[src/rtl/maf_window_filter_pkg.sv]
// rtl/maf_window_filter_pkg.sv - shared constants, state type and width helper for the moving-average filter
//   MAF_BLOCK / MAF_SLIDE : values of the mode input
//   maf_state_e           : FILL (window filling) / RUN (sliding, window full)
//   maf_acc_width()       : accumulator width wide enough for W full-scale samples

package maf_pkg;

  localparam logic MAF_BLOCK = 1'b0;
  localparam logic MAF_SLIDE = 1'b1;

  typedef enum logic {
    FILL = 1'b0,
    RUN  = 1'b1
  } maf_state_e;

  function automatic int maf_acc_width(input int n, input int log2_w);
    return n + log2_w;
  endfunction

endpackage

[src/rtl/maf_window_filter_if.sv]
// rtl/maf_window_filter_if.sv - sample/result bundle between the sample source and the filter
//   we, data_in, mode, clear : driven by the sample source (master)
//   data_out, valid_out      : driven by the filter (slave)

interface maf_window_filter_if #(
  parameter int N = 16
);

  logic         we;
  logic [N-1:0] data_in;
  logic         mode;
  logic         clear;
  logic [N-1:0] data_out;
  logic         valid_out;

  modport master (
    output we, data_in, mode, clear,
    input  data_out, valid_out
  );

  modport slave (
    input  we, data_in, mode, clear,
    output data_out, valid_out
  );

endinterface

[src/rtl/maf_window_filter_delay_line.sv]
// rtl/maf_window_filter_delay_line.sv - W x N circular sample buffer with read-before-write at a shared pointer
//   clk, rst     : clock, asynchronous active-low reset (pointer only)
//   clear_i      : synchronous pointer flush, suppresses the write in the same cycle
//   wr_en_i      : write wr_data_i at the pointer and advance the pointer
//   wr_data_i    : sample to store
//   rd_data_o    : entry at the current pointer (the oldest sample once the buffer is full)

module maf_delay_line #(
  parameter int N      = 16,
  parameter int LOG2_W = 2
) (
  input  logic         clk,
  input  logic         rst,
  input  logic         clear_i,
  input  logic         wr_en_i,
  input  logic [N-1:0] wr_data_i,
  output logic [N-1:0] rd_data_o
);

  localparam int W = 1 << LOG2_W;

  logic [N-1:0]      mem [W];
  logic [LOG2_W-1:0] ptr_q, ptr_d;

  // W is a power of two, so the natural wrap of the pointer is the circular wrap.
  always_comb begin
    ptr_d = ptr_q;
    if (clear_i) begin
      ptr_d = '0;
    end else if (wr_en_i) begin
      ptr_d = ptr_q + 1'b1;
    end
  end

  always_ff @(posedge clk or negedge rst) begin
    if (!rst) begin
      ptr_q <= '0;
    end else begin
      ptr_q <= ptr_d;
    end
  end

  // Contents are never read before being written, so the storage has no reset.
  always_ff @(posedge clk) begin
    if (wr_en_i && !clear_i) begin
      mem[ptr_q] <= wr_data_i;
    end
  end

  // Combinational read returns the entry about to be overwritten this cycle.
  assign rd_data_o = mem[ptr_q];

endmodule

[src/rtl/maf_window_filter.sv]
// rtl/maf_window_filter.sv - power-of-two window moving-average filter, block or sliding mode
//   clk, rst : clock, asynchronous active-low reset
//   bus      : slave side of maf_window_filter_if (we/data_in/mode/clear in, data_out/valid_out out)
//   N        : sample and result width
//   LOG2_W   : log2 of the window depth (1..5)
//   SIGNED   : 1 = two's-complement samples, 0 = unsigned

module maf_window_filter
  import maf_pkg::*;
#(
  parameter int N      = 16,
  parameter int LOG2_W = 2,
  parameter int SIGNED = 0
) (
  input  logic clk,
  input  logic rst,
  maf_window_filter_if.slave bus
);

  localparam int A = maf_acc_width(N, LOG2_W);

  maf_state_e        state_q, state_d;
  logic [A-1:0]      acc_q, acc_d;
  logic [LOG2_W-1:0] cnt_q, cnt_d;
  logic [N-1:0]      dout_q, dout_d;
  logic              valid_q, valid_d;
  logic              mode_q;
  logic              mode_seen_q;

  logic              mode_change;
  logic              flush;
  logic              accept;
  logic [N-1:0]      oldest;
  logic [A-1:0]      new_ext;
  logic [A-1:0]      old_ext;
  logic [A-1:0]      acc_next;
  logic [N-1:0]      avg;

  // No previous mode exists in the first cycle after reset, so a held
  // mode level there is not a change and does not drop the first sample.
  assign mode_change = mode_seen_q && (bus.mode != mode_q);
  assign flush       = bus.clear || mode_change;
  assign accept      = bus.we && !flush;

  maf_delay_line #(
    .N      (N),
    .LOG2_W (LOG2_W)
  ) u_delay_line (
    .clk       (clk),
    .rst       (rst),
    .clear_i   (flush),
    .wr_en_i   (accept),
    .wr_data_i (bus.data_in),
    .rd_data_o (oldest)
  );

  // Sign or zero extension into the accumulator domain; all accumulator
  // arithmetic is then modulo 2^A, which is exact because the true window
  // sum always fits in A bits.
  assign new_ext = (SIGNED != 0) ? {{LOG2_W{bus.data_in[N-1]}}, bus.data_in}
                                 : {{LOG2_W{1'b0}}, bus.data_in};
  assign old_ext = (SIGNED != 0) ? {{LOG2_W{oldest[N-1]}}, oldest}
                                 : {{LOG2_W{1'b0}}, oldest};

  assign acc_next = (state_q == RUN) ? (acc_q + new_ext - old_ext)
                                     : (acc_q + new_ext);

  // Shift by LOG2_W then keep N bits: the bits dropped above N are exactly
  // the extension bits, so arithmetic and logical shifts give the same slice
  // and both round toward minus infinity.
  assign avg = acc_next[A-1:LOG2_W];

  always_comb begin
    state_d = state_q;
    acc_d   = acc_q;
    cnt_d   = cnt_q;
    dout_d  = dout_q;
    valid_d = 1'b0;

    if (flush) begin
      state_d = FILL;
      acc_d   = '0;
      cnt_d   = '0;
    end else if (bus.we) begin
      case (state_q)
        FILL: begin
          if (&cnt_q) begin
            dout_d  = avg;
            valid_d = 1'b1;
            cnt_d   = '0;
            if (bus.mode == MAF_SLIDE) begin
              state_d = RUN;
              acc_d   = acc_next;
            end else begin
              acc_d   = '0;
            end
          end else begin
            cnt_d = cnt_q + 1'b1;
            acc_d = acc_next;
          end
        end
        RUN: begin
          acc_d   = acc_next;
          dout_d  = avg;
          valid_d = 1'b1;
        end
        default: begin
          state_d = FILL;
          acc_d   = '0;
          cnt_d   = '0;
        end
      endcase
    end
  end

  always_ff @(posedge clk or negedge rst) begin
    if (!rst) begin
      state_q     <= FILL;
      acc_q       <= '0;
      cnt_q       <= '0;
      dout_q      <= '0;
      valid_q     <= 1'b0;
      mode_q      <= MAF_BLOCK;
      mode_seen_q <= 1'b0;
    end else begin
      state_q     <= state_d;
      acc_q       <= acc_d;
      cnt_q       <= cnt_d;
      dout_q      <= dout_d;
      valid_q     <= valid_d;
      mode_q      <= bus.mode;
      mode_seen_q <= 1'b1;
    end
  end

  assign bus.data_out  = dout_q;
  assign bus.valid_out = valid_q;

endmodule

[src/flat_wrapper.sv]
// flat-port wrapper written by rule: the top's interface ports become plain ports
module maf_window_filter_flat import maf_pkg::*;
#(
  parameter int N      = 16,
  parameter int LOG2_W = 2,
  parameter int SIGNED = 0
)
  (clk, rst, bus_we, bus_data_in, bus_mode, bus_clear, bus_data_out, bus_valid_out);
  maf_window_filter_if #(.N(N)) bus_i ();
  input  logic clk;
  input  logic rst;
  input wire logic [$bits(bus_i.we)-1:0] bus_we;
  input wire logic [$bits(bus_i.data_in)-1:0] bus_data_in;
  input wire logic [$bits(bus_i.mode)-1:0] bus_mode;
  input wire logic [$bits(bus_i.clear)-1:0] bus_clear;
  output wire logic [$bits(bus_i.data_out)-1:0] bus_data_out;
  output wire logic [$bits(bus_i.valid_out)-1:0] bus_valid_out;
  assign bus_i.we = bus_we;
  assign bus_i.data_in = bus_data_in;
  assign bus_i.mode = bus_mode;
  assign bus_i.clear = bus_clear;
  assign bus_data_out = bus_i.data_out;
  assign bus_valid_out = bus_i.valid_out;
  maf_window_filter #(.N(N), .LOG2_W(LOG2_W), .SIGNED(SIGNED)) u_core (.clk(clk), .rst(rst), .bus(bus_i));
endmodule
[config.mk]
export PLATFORM = asap7
export DESIGN_NAME = maf_window_filter_flat
export DESIGN_NICKNAME = d
export VERILOG_FILES = /design/src/rtl/maf_window_filter_pkg.sv /design/src/rtl/maf_window_filter_if.sv /design/src/rtl/maf_window_filter_delay_line.sv /design/src/rtl/maf_window_filter.sv /design/src/flat_wrapper.sv
export SDC_FILE = /design/constraint.sdc
export NUM_CORES = 1
export LEC_CHECK = 0
export BUFFER_PORTS_ARGS = -buffer_cell BUFx4_ASAP7_75t_R
export CAP_MARGIN = 20
export CELL_PAD_IN_SITES_DETAIL_PLACEMENT = 0
export CELL_PAD_IN_SITES_GLOBAL_PLACEMENT = 2
export CORE_UTILIZATION = 30
export CORNER = WC
export CTS_BUF_LIST = BUFx8_ASAP7_75t_R BUFx16f_ASAP7_75t_R
export DETAILED_ROUTE_END_ITERATION = 7
export PLACE_DENSITY = 0.72
export SLEW_MARGIN = 20
export SYNTH_ARGS = -nofsm -noshare
export SYNTH_HDL_FRONTEND = slang
export SYNTH_HIERARCHICAL = 1
export SYNTH_MINIMUM_KEEP_SIZE = 0
export SYNTH_SLANG_ARGS = --single-unit
[constraint.sdc]
# times in ps, capacitances in fF
create_clock -name clk -period 1765 [get_ports clk]
set_clock_uncertainty 15 [all_clocks]
set_input_delay 88.25 -clock clk [delete_from_list [all_inputs] [get_ports clk]]
set_output_delay 88.25 -clock clk [all_outputs]
set_load 0.5 [all_outputs]
==> results of run 1 <==
layer usage:
layer | part of all wire (%) | wire [um] | track usage [%]
M2 | 47 | 1230 | 18.3
M3 | 46 | 1190 | 12.5
M4 | 5.3 | 137 | 1.40
M5 | 1.5 | 38 | 1.21
M6 | 0 | 0 | 0
M7 | 0 | 0 | 0
synth_stat cells, types with 2 or more instances:
library cell,number
AND2x2,34
AND3x1,20
AND4x1,4
AND5x1,49
AO211x2,3
AO21x1,94
AO21x2,10
AO221x1,4
AO22x1,17
AO31x2,2
AO32x1,7
AOI21x1,14
AOI221x1,3
BUFx2,49
BUFx3,5
BUFx6f,5
DFFASRHQNx1,42
DFFHQNx1,64
FAx1,3
INVx1,127
INVx2,4
INVx3,2
MAJx2,14
NAND2x1,45
NOR2x1,32
NOR3x1,4
OA211x2,32
OA21x2,42
OA22x2,2
OA31x2,7
OAI21x1,6
OAI22x1,11
OR2x2,18
OR3x1,16
OR4x1,7
OR5x1,18
TIEHIx1,2
XNOR2x1,6
XNOR2x2,52
XOR2x2,13
flip-flops by register name, indices dropped and copies added (netlist names):
register                   cells
u_core/mode_seen_q             1
u_core/bus.valid_out           1
u_core/u_delay_line/mem       64
u_core/acc_q                  18
u_core/state_q                 1
u_core/bus.data_out           16
u_core/cnt_q                   2
u_core/u_delay_line/ptr_q      2
u_core/mode_q                  1
power by group:
group	total, mW	switching (mW)	internal [mW]	leakage (nW)
clock network	0.0414	0.0207	0.0206	49.3
registers	0.0651	0.00388	0.0610	266
logic	0.0942	0.0439	0.0493	1030
worst reg2reg max path: stages (launching register included):
cell and delay [ps]:
DFFASRHQNx1 84, BUFx5 86, INVx2 49, BUFx2 88, OA211x2 96, AO21x1 68
OR5x1 76, OA211x2 64, AO221x1 57, AO32x1 59, OR5x1 83, AO21x1 43
AND3x1 29, MAJx2 51, XOR2x2 56, AND3x1 36, AO221x1 30
worst max path at each step:
stage	start	endpoint	slack, ps	depth (start not counted)
after CTS	u_core/u_delay_line/ptr_q[1]$_DFFE_PN0P_	u_core/acc_q[12]$_DFFE_PN0P_	665	16
after detailed placement	u_core/u_delay_line/ptr_q[1]$_DFFE_PN0P_	u_core/acc_q[12]$_DFFE_PN0P_	668	16
after floorplan	u_core/u_delay_line/ptr_q[0]$_DFFE_PN0P_	u_core/acc_q[12]$_DFFE_PN0P_	783	19
after global placement	u_core/u_delay_line/ptr_q[1]$_DFFE_PN0P_	u_core/acc_q[12]$_DFFE_PN0P_	686	16
after global routing	u_core/u_delay_line/ptr_q[1]$_DFFE_PN0P_	u_core/acc_q[12]$_DFFE_PN0P_	624	16
final	u_core/u_delay_line/ptr_q[1]$_DFFE_PN0P_	u_core/acc_q[12]$_DFFE_PN0P_	665	16
final cells by class:
cell class | count | share of cell area [%]
Inverter | 133 | 4.89
Sequential cell | 106 | 28.3
Tie cell | 43 | 1.54
Multi-Input combinational cell | 599 | 55.5
Clock inverter | 4 | 0.477
Timing Repair Buffer | 48 | 4.03
Tap cell | 142 | 3.39
Clock buffer | 12 | 1.84
cells by family (layout without fill, tap and decap cells):
logic type | Yosys count | in the layout | synth area share [%]
AND/OR/NAND/NOR | 250 | 250 | 21.5
buffers and inverters | 192 | 197 | 9.42
AO/OA/AOI/OAI | 261 | 261 | 26.2
other | 2 | 43 | 0.0772
XOR/XNOR | 71 | 71 | 10.1
flip-flops | 106 | 106 | 30.5
adder cells (fa/ha/maj) | 17 | 17 | 2.16
cells in the final DEF (no fill, tap or decap), types with 6 or more instances in the layout:
cell	instances
INVx1	125
AO21x1	94
DFFHQNx1	64
XNOR2x2	52
AND5x1	49
NAND2x1	45
TIEHIx1	43
OA21x2	42
DFFASRHQNx1	42
BUFx4	37
AND2x2	34
OA211x2	32
NOR2x1	32
AND3x1	20
OR2x2	18
OR5x1	18
AO22x1	17
OR3x1	16
AOI21x1	14
MAJx2	14
XOR2x2	13
BUFx8	11
OAI22x1	11
AO21x2	10
INVx2	7
AO32x1	7
OA31x2	7
OR4x1	7
XNOR2x1	6
OAI21x1	6
metrics by stage:
step / instances / power [mW] / setup WS, ps / hold slack [ps]
6_report: 1087 / 0.201 / 665 / 5.96
5_1_grt: 1087 / 0.209 / 624 / 0.107
4_1_cts: 1085 / 0.202 / 665 / 1.56
3_5_place_dp: 1069 / 0.161 / 668 / 69.7
3_3_place_gp: 1069 / 0.161 / 686 / 68.7
2_1_floorplan: 940 / 0.148 / 783 / 45.0
==> out/metrics.cfg, run 1 <==
[detailed_routing]
dr.pass1.iters=4
drc=0
ant_nets=0
wl_per_cell_um=2.39
drtIter0Drc=167
via_per_inst=7.55
via_count=8209
wl_um=2590

[synth]
ys_ff_latch=106
yosys.area.top_type=DFFHQNx1
netlist_top_cells_area=DFFHQNx1, DFFASRHQNx1, XNOR2x2
seq_area_frac_synth_pct=30.5
synth.avg_cell_area_sq_um=0.126
synth_area_sq_um=113
netlist_instances=899
async_flop_share_pct=39.6
ys_types=50
ys.flop_type=DFFHQNx1
yosysWarnings=34
yosysTopAreaCellShare_pct=16.5

[setup_path]
criticalPathCategory=reg2reg
crit_fanout=67
cp.required_ps=1802
r2r_slack_ps=665
r2r_end=u_core/acc_q[12]$_DFFE_PN0P_
path_buf_inv=3
ff2ff_path_depth=16
max_stage_delay_ps=94
critPathCaptureType=flop
crit_slowest_cell=OA211x2
critical_path_arrival_ps=1136
path_cells=BUFx5, INVx2, BUFx2, OA211x2, AO21x1, OR5x1, OA211x2, AO221x1, AO32x1, OR5x1, AO21x1, AND3x1, MAJx2, XOR2x2, AND3x1, AO221x1
r2r_start=u_core/u_delay_line/ptr_q[1]$_DFFE_PN0P_
worst_setup_path_start_kind=flop
crit_family=compound AO/OA/AOI/OAI gates

[placed_design]
hpwlAfterDp_um=1780
placed_area_sq_um=119
port_buffers=37
place_congestion=0.582

[hold_path]
min_to=u_core/mode_q$_DFF_PN0_
whs_path_depth=1
min_from=bus_mode
hold_path.class=in2reg

[clock_network]
cts_made_buffers=9
clkTransAtPathRegs_ps=31
cts_resized=0
cts_root_buffer=BUFx8
clockBufferDepth=2
cts_tree=built
clock-sinks=106
cts_setup_buffers=0
hold_buffers=0
insertion_delay_ps=83
htreeDepth=3

[sta]
fin_tns_setup_ps=0
tightest_slew_ps=236
timing.final.max_slew_violations=0
grt_setup_unrepaired=no
min_period_ps=1100
slew_headroom_pct=26.3
finalSetupViolations=0
max_freq_ghz=0.909
finalCritPeriodShare_pct=62.3
hold_viol_final=0

[floorplan]
core-area_sq_um=372
fp.dieW_um=21.4
io_pins=38
start_util_pct=30.5
die_area_sq_um=459
dieHeight_um=21.4
num_rows=71

[flow_run]
maxCapViolations=0

[finish]
regArea_sq_um=34.6
num-fill-cells=1766
multi_input_area_sq_um=67.9
area_growth_pct=7.94
post-route-util_pct=32.9
antennaDiodeCount=0
final_nets=964
drive_above_1_share_pct=32.7
design_area_sq_um=122

[pwr]
cellPowerDensity_nw_per_um2=1640
ir_drop_mv=0.582
power_leakage_nw=1340

[global_route]
grt_usage_pct=6.85
grt_pass1_vias=7107
grt.overflow.total=0
grt_pass1_wl_um=3980
grt_max_degree=68

[status]
status=completed

Note: power is estimated with default switching activity, not from simulation.
==> inputs of run 2 (changes only) <==
--- a/config.mk
+++ b/config.mk
@@ -5,6 +5,7 @@
 export SDC_FILE = /design/constraint.sdc
 export NUM_CORES = 1
 export LEC_CHECK = 0
+export ABC_AREA = 1
 export BUFFER_PORTS_ARGS = -buffer_cell BUFx4_ASAP7_75t_R
 export CAP_MARGIN = 20
 export CELL_PAD_IN_SITES_DETAIL_PLACEMENT = 0
@@ -13,7 +14,7 @@
 export CORNER = WC
 export CTS_BUF_LIST = BUFx8_ASAP7_75t_R BUFx16f_ASAP7_75t_R
 export DETAILED_ROUTE_END_ITERATION = 7
-export PLACE_DENSITY = 0.72
+export PLACE_DENSITY = 0.73
 export SLEW_MARGIN = 20
 export SYNTH_ARGS = -nofsm -noshare
 export SYNTH_HDL_FRONTEND = slang
==> constraint.sdc (replaced) <==
# times in ps, capacitances in fF
create_clock -name clk -period 1030 [get_ports clk]
set_clock_uncertainty 15 [all_clocks]
set_input_delay 51.5 -clock clk [delete_from_list [all_inputs] [get_ports clk]]
set_output_delay 51.5 -clock clk [all_outputs]
set_load 0.5 [all_outputs]
==> run 2 against run 1 <==
Net effect:
- clock power is 63% higher
- die area is 16% higher
- critical path type unchanged
- power increased by 58%
- largest cell class unchanged
- sequential power grew 66%
- register-to-register slack got worse by 480 ps
- highest routed layer unchanged
==> out/metrics.cfg, run 2 <==
[status]
status=completed

[detailed_routing]
ant_nets=0  ; unchanged
via_count=8765  ; +6.8%
drtIter0Drc=131  ; -22%
via_per_inst=6.72  ; -11%
wl_um=2910  ; +12%
drc=0  ; unchanged
dr.pass1.iters=4  ; unchanged
wl_per_cell_um=2.23  ; -6.6%

[clock_network]
cts_setup_buffers=0  ; unchanged
cts_made_buffers=9  ; unchanged
clock-sinks=106  ; unchanged
clkTransAtPathRegs_ps=32  ; about the same
htreeDepth=3  ; unchanged
cts_resized=0  ; unchanged
insertion_delay_ps=85  ; +2 ps
cts_tree=built
clockBufferDepth=2  ; unchanged
cts_root_buffer=BUFx8

[synth]
synth-xor-area-share_pct=4.10  ; -6.0 points
synth_adder_area_share_pct=1.05  ; -1.1 points
ys_types=36  ; -28%
netlist_instances=1091  ; +21%
yosysMostFrequentCell=INVx1
synth_compound_area_share_pct=25.5  ; -0.62 points
synth.avg_cell_area_sq_um=0.122  ; -3.3%
yosysWarnings=34  ; unchanged
async_flop_share_pct=39.6  ; unchanged
ys_ff_latch=106  ; unchanged
synth_area_sq_um=133  ; +17%
netlist_top_cells_area=OAI21x1, DFFHQNx1, DFFASRHQNx1
yosysTopAreaCellShare_pct=14.8  ; -1.6 points
seq_area_frac_synth_pct=26.0  ; -4.5 points
ys.flop_type=DFFHQNx1
yosys.area.top_type=OAI21x1
synthTopCellsByCount=INVx1, OAI21x1, NAND2x1
synth_comb_area_leader=simple AND/OR/NAND/NOR gates
synth-simple-area-share_pct=32.4  ; +11 points

[pwr]
p_total_mw=0.317  ; +58%
ir_drop_mv=1.21  ; +110%
cellPowerDensity_nw_per_um2=2230  ; +36%
power_leakage_nw=1460  ; +8.9%

[finish]
antennaDiodeCount=0  ; unchanged
final_nets=1170  ; +21%
layout_commonest_cell=INVx1
regMostFlops=u_core/u_delay_line/mem
mostFrequentLayoutCells=INVx1, OAI21x1, NAND2x1, NOR2x1, NAND3x1
largest_reg_flops=64  ; unchanged
area_growth_pct=6.63
drive_above_1_share_pct=15.6  ; -17 points

[global_route]
grt_pass1_vias=8063  ; +13%
grt_max_degree=66  ; -2.9%
grt.overflow.total=0  ; unchanged
grt_pass1_wl_um=4490  ; +13%
grt_usage_pct=6.78  ; -0.063 points

[floorplan]
fp.dieW_um=23.0  ; +7.5%
dieHeight_um=23.0  ; +7.5%
core-area_sq_um=437  ; +18%
num_rows=77  ; +8.5%
die_area_sq_um=531  ; +16%
start_util_pct=30.4  ; -0.051 points
io_pins=38  ; unchanged

[setup_path]
criticalPathCategory=reg2reg
cp.required_ps=1064  ; -738 ps
critical_path_arrival_ps=884  ; -253 ps
critPathCaptureType=flop
crit_start=u_core/u_delay_line/ptr_q[0]$_DFFE_PN0P_
worst_setup_path_start_kind=flop
crit_fanout=35  ; -48%
r2r_start=u_core/u_delay_line/ptr_q[0]$_DFFE_PN0P_

[sta]
slew_headroom_pct=23.6  ; -2.7 points
min_period_ps=849  ; -250 ps
timing.final.max_slew_violations=0  ; unchanged
max_freq_ghz=1.18  ; +29%
finalSetupViolations=0  ; unchanged
fin_tns_setup_ps=0  ; unchanged
hold_viol_final=0  ; unchanged
finalCritPeriodShare_pct=82.5  ; +20 points
tightest_slew_ps=244  ; +8.53 ps
grt_setup_unrepaired=no

[placed_design]
hpwlAfterDp_um=2190  ; +23%
port_buffers=37  ; unchanged
place_congestion=0.560  ; -3.8%

[flow_run]
maxCapViolations=0  ; unchanged

[hold_path]
hold_path.class=in2async

-- run 2: changes by cell type after synthesis, moves of 54 or more --
cell     previous run  this run
AO21x1             94        25
AOI21x1            14        68
NAND2x1            45       149
NAND3x1             0        74
NOR2x1             32       120
OAI21x1             6       169
-- run 2: worst paths after layout --
check | end | slack [ps] | cells past startpoint
max | u_core/bus.data_out[15]$_DFFE_PN0P_ | 181 | 14
min reg2reg | u_core/bus.data_out[3]$_DFFE_PN0P_ | 67 | 1
min | u_core/acc_q[12]$_DFFE_PN0P_ | 2 | 2
max reg2reg | u_core/bus.data_out[15]$_DFFE_PN0P_ | 181 | 14
min in group clk | u_core/acc_q[11]$_DFFE_PN0P_ | 7 | 3
max in group asynchronous | u_core/u_delay_line/ptr_q[0]$_DFFE_PN0P_ | 946 | 2
-- run 2: logic make-up (layout without fill, tap and decap cells) --
logic type	count (synthesis)	count (layout)
adder cells (fa/ha/maj)	9	9
other	2	43
AND/OR/NAND/NOR	412	412
buffers and inverters	233	252
flip-flops	106	106
XOR/XNOR	34	34
AO/OA/AOI/OAI	295	295
-- run 2: report_power, final --
part	leakage [nW]	internal (mW)	switching (mW)	total [mW]
clock	44.1	0.0307	0.0368	0.0675
sequential	265	0.100	0.00775	0.108
combinational	1160	0.0517	0.0882	0.141
-- run 2: what timing repair did --
item,CTS,global route
hold endpoints to repair,44,0
hold buffers,3,0
endpoints found under the setup margin,0,0
-- run 2: worst max-delay path, stage by stage, from the launching register on --
cell         delay (ps)
DFFASRHQNx1         125
BUFx3               129
NOR2x1               58
OAI21x1              30
NAND2x1              23
FAx1                 66
FAx1                 69
AOI21x1              45
OAI21x1              29
OAI21x1              48
AOI21x1              38
OAI21x1              41
AOI21x1              23
XOR2x2               47
AOI21x1              18
-- run 2: through the flow --
step / setup slack [ps] / hold WS [ps] / util, % / instance area (sq um) / cells
2_1_floorplan: 287 / 8.25 / - / 135 / 1132
3_3_place_gp: 181 / 59.6 / 31.5 / 138 / 1282
3_5_place_dp: 173 / 59.5 / 31.5 / 138 / 1282
4_1_cts: 167 / 2.09 / 32.1 / 140 / 1301
5_1_grt: 130 / 2.85 / 32.4 / 142 / 1305
6_report: 181 / 2.23 / 32.4 / 142 / 1305
-- run 2: routing by layer --
metal | GRT usage [%] | wire (um)
M7 | 0 | 0
M6 | 0 | 0
M5 | 1.11 | 39
M4 | 1.57 | 136
M3 | 12.8 | 1360
M2 | 17.6 | 1370
-- run 2: cell type report --
cell class	count	area, sq um
tie	43	1.88
timing repair buffer	52	5.99
fill	2184	295
tap	154	4.49
clock buffer	10	1.90
multi-input combinational	750	83.8
sequential	106	34.6
inverter	184	8.35
clock inverter	6	0.700
==> inputs of run 3 (changes only) <==
--- a/config.mk
+++ b/config.mk
@@ -14,7 +14,7 @@
 export CORNER = WC
 export CTS_BUF_LIST = BUFx8_ASAP7_75t_R BUFx16f_ASAP7_75t_R
 export DETAILED_ROUTE_END_ITERATION = 7
-export PLACE_DENSITY = 0.73
+export PLACE_DENSITY = 0.75
 export SLEW_MARGIN = 20
 export SYNTH_ARGS = -nofsm -noshare
 export SYNTH_HDL_FRONTEND = slang
==> constraint.sdc (replaced) <==
# times in ps, capacitances in fF
create_clock -name clk -period 730 [get_ports clk]
set_clock_uncertainty 15 [all_clocks]
set_input_delay 36.5 -clock clk [delete_from_list [all_inputs] [get_ports clk]]
set_output_delay 36.5 -clock clk [all_outputs]
set_load 0.5 [all_outputs]
==> run 3 against run 2 <==
Net effect:
- critical path depth grew 1
- first-iteration DRC count shrank 21%
- clock-buffer cell count is the same
- worst hold slack gained 2.2 ps
- die area is the same
- routed wire length shrank 1.4%
- final cell count grew 4.7%
- global-route usage shrank 0.16 points
- final area grew 3.1%
- largest cell class unchanged
- setup slack lost 160 ps
- register-to-register slack lost 160 ps
==> out/metrics.cfg, run 3 (synthesis gave the netlist of run 2 again) <==
[sta]
fin_tns_setup_ps=0  ; unchanged
max_freq_ghz=1.41  ; +20%
hold_viol_final=0  ; unchanged
timing.hold.ws_ps=4.44  ; +2.20 ps
grt_setup_unrepaired=yes
tightest_slew_ps=246  ; +1.25 ps
min_period_ps=710  ; -139 ps
slew_headroom_pct=23.2  ; -0.39 points
finalSetupViolations=0  ; unchanged
timing.final.max_slew_violations=0  ; unchanged
finalCritPeriodShare_pct=97.3  ; +15 points

[setup_path]
cp.required_ps=764  ; -301 ps
path_buf_inv=2  ; +1
crit_family=compound AO/OA/AOI/OAI gates
path_common_cell=OAI21x1
criticalPathCategory=reg2reg
crit_slowest_cell=DFFASRHQNx1
critPathCaptureType=flop
path_cells=INVx3, BUFx4f, NOR2x1, OAI21x1, NAND2x1, FAx1, FAx1, AOI21x1, OAI21x1, OAI21x1, AOI21x1, OAI21x1, AOI21x1, XOR2x2, OAI21x1
critical_path_arrival_ps=744  ; -140 ps
worst_setup_path_start_kind=flop
max_stage_delay_ps=120  ; -9 ps
crit_fanout=6  ; -83%

[finish]
num-fill-cells=2158  ; -1.2%
antennaDiodeCount=0  ; unchanged
largest_reg_flops=64  ; unchanged
regMostFlops=u_core/u_delay_line/mem
design_area_sq_um=146  ; +3.1%
area_growth_pct=9.90
mostFrequentLayoutCells=INVx1, OAI21x1, NAND2x1, NOR2x1, NAND3x1
fin_cells=1366  ; +4.7%
post-route-util_pct=33.4  ; +0.99 points
drive_above_1_share_pct=20.5  ; +4.8 points
final_nets=1231  ; +5.2%

[global_route]
grt.overflow.total=0  ; unchanged
grt_max_degree=66  ; unchanged
grt_usage_pct=6.62  ; -0.16 points
grt_pass1_wl_um=4440  ; -1.2%
grt_pass1_vias=8022  ; -0.51%

[status]
status=completed

[hold_path]
hold_path.class=in2reg

[floorplan]
dieHeight_um=23.0  ; unchanged
num_rows=77  ; unchanged
io_pins=38  ; unchanged
fp.dieW_um=23.0  ; unchanged
die_area_sq_um=531  ; unchanged
core-area_sq_um=437  ; unchanged
start_util_pct=30.4  ; unchanged

[placed_design]
place_inst=1321  ; +3.0%
port_buffers=37  ; unchanged
hpwlAfterDp_um=2210  ; +0.81%
place_congestion=0.570  ; +1.8%
placed_area_sq_um=141  ; +2.2%

[pwr]
cellPowerDensity_nw_per_um2=3140  ; +41%
power_leakage_nw=1520  ; +3.6%
ir_drop_mv=1.27  ; +5.2%

[detailed_routing]
ant_nets=0  ; unchanged
wl_per_cell_um=2.10  ; -5.8%
drtIter0Drc=103  ; -21%
via_count=9034  ; +3.1%
via_per_inst=6.61  ; -1.5%
dr.pass1.iters=3  ; -1
wl_um=2870  ; -1.4%
drc=0  ; unchanged

[clock_network]
htreeDepth=3  ; unchanged
insertion_delay_ps=85  ; about the same
clockBufferDepth=2  ; unchanged
clock-sinks=106  ; unchanged
cts_made_buffers=9  ; unchanged
cts_tree=built
cts_root_buffer=BUFx8
clkTransAtPathRegs_ps=31  ; about the same

[flow_run]
maxCapViolations=0  ; unchanged

==> run 3: cell types whose count changed in the layout (fill, tap and decap cells not counted), moves of 2 or more <==
cell     delta
NOR2x1      -3
BUFx3       +5
INVx1       -3
BUFx4f      +2
BUFx16f     -4
NOR2x2      +3
BUFx2      +54
BUFx6f      +3
INVx2       +3
==> run 3: repair_timing <==
| action | CTS | global route |
|---|---|---|
| setup buffers | 1 | 12 |
| hold buffers | 16 | 0 |
| hold endpoints to repair | 65 | 0 |
| pin swaps | 1 | 16 |
| endpoints found under the setup margin | 4 | 16 |
==> run 3: path summary, 6_finish.rpt <==
kind	from	to	slack [ps]	depth (start not counted)
hold reg to reg	u_core/bus.data_out[4]$_DFFE_PN0P_	u_core/bus.data_out[4]$_DFFE_PN0P_	66	1
setup / recovery	u_core/u_delay_line/ptr_q[0]$_DFFE_PN0P_	u_core/acc_q[17]$_DFFE_PN0P_	20	15
min in group asynchronous	rst	u_core/acc_q[12]$_DFFE_PN0P_	9	4
max in group asynchronous	rst	u_core/acc_q[7]$_DFFE_PN0P_	633	4
setup reg to reg	u_core/u_delay_line/ptr_q[0]$_DFFE_PN0P_	u_core/acc_q[17]$_DFFE_PN0P_	20	15
hold / removal	bus_data_in[4]	u_core/u_delay_line/mem[3][4]$_DFFE_PP_	4	3
==> run 3: layout make-up <==
| class | instances | area, sq um | area share (%) |
|---|---|---|---|
| clock inverters | 6 | 0.919 | 0.629 |
| multi-input cells | 750 | 84.0 | 57.5 |
| tie cells | 43 | 1.88 | 1.29 |
| clock buffers | 10 | 1.90 | 1.30 |
| repair buffers | 113 | 9.87 | 6.76 |
| inverters | 184 | 8.37 | 5.73 |
| flip-flops and latches | 106 | 34.6 | 23.7 |
| well taps | 154 | 4.49 | 3.08 |
==> run 3: worst reg2reg max path, delay by kind of cell (launching register included) <==
kind	cells	stage delay [ps]
AOI/OAI and AO/OA	8	241
xor gates and xnor gates	1	47
adders and majority gates	2	130
buffers and inverters	2	78
DFF	1	120
and+or+nand+nor	2	45
==> run 3: per-stage QoR <==
step	total power, mW	worst slack [ps]
6_report	0.459	19.9
3_3_place_gp	0.362	6.94
2_1_floorplan	0.328	1.19
4_1_cts	0.459	8.51
3_5_place_dp	0.363	-3.97
5_1_grt	0.477	-2.79
==> run 3: routing by layer <==
metal	global-route usage, %	vias to the layer above	wire (um)
M1	-	3644	-
M2	17.6	5063	1360
M3	12.5	298	1320
M4	1.25	29	154
M5	0.908	0	30
M6	0	0	0
M7	0	-	0
==> run 3: power by group <==
group	internal (mW)	switching, mW	leakage (nW)
clock	0.0437	0.0531	45.4
combinational	0.0810	0.129	1210
sequential	0.141	0.00981	265
total	0.266	0.192	1520
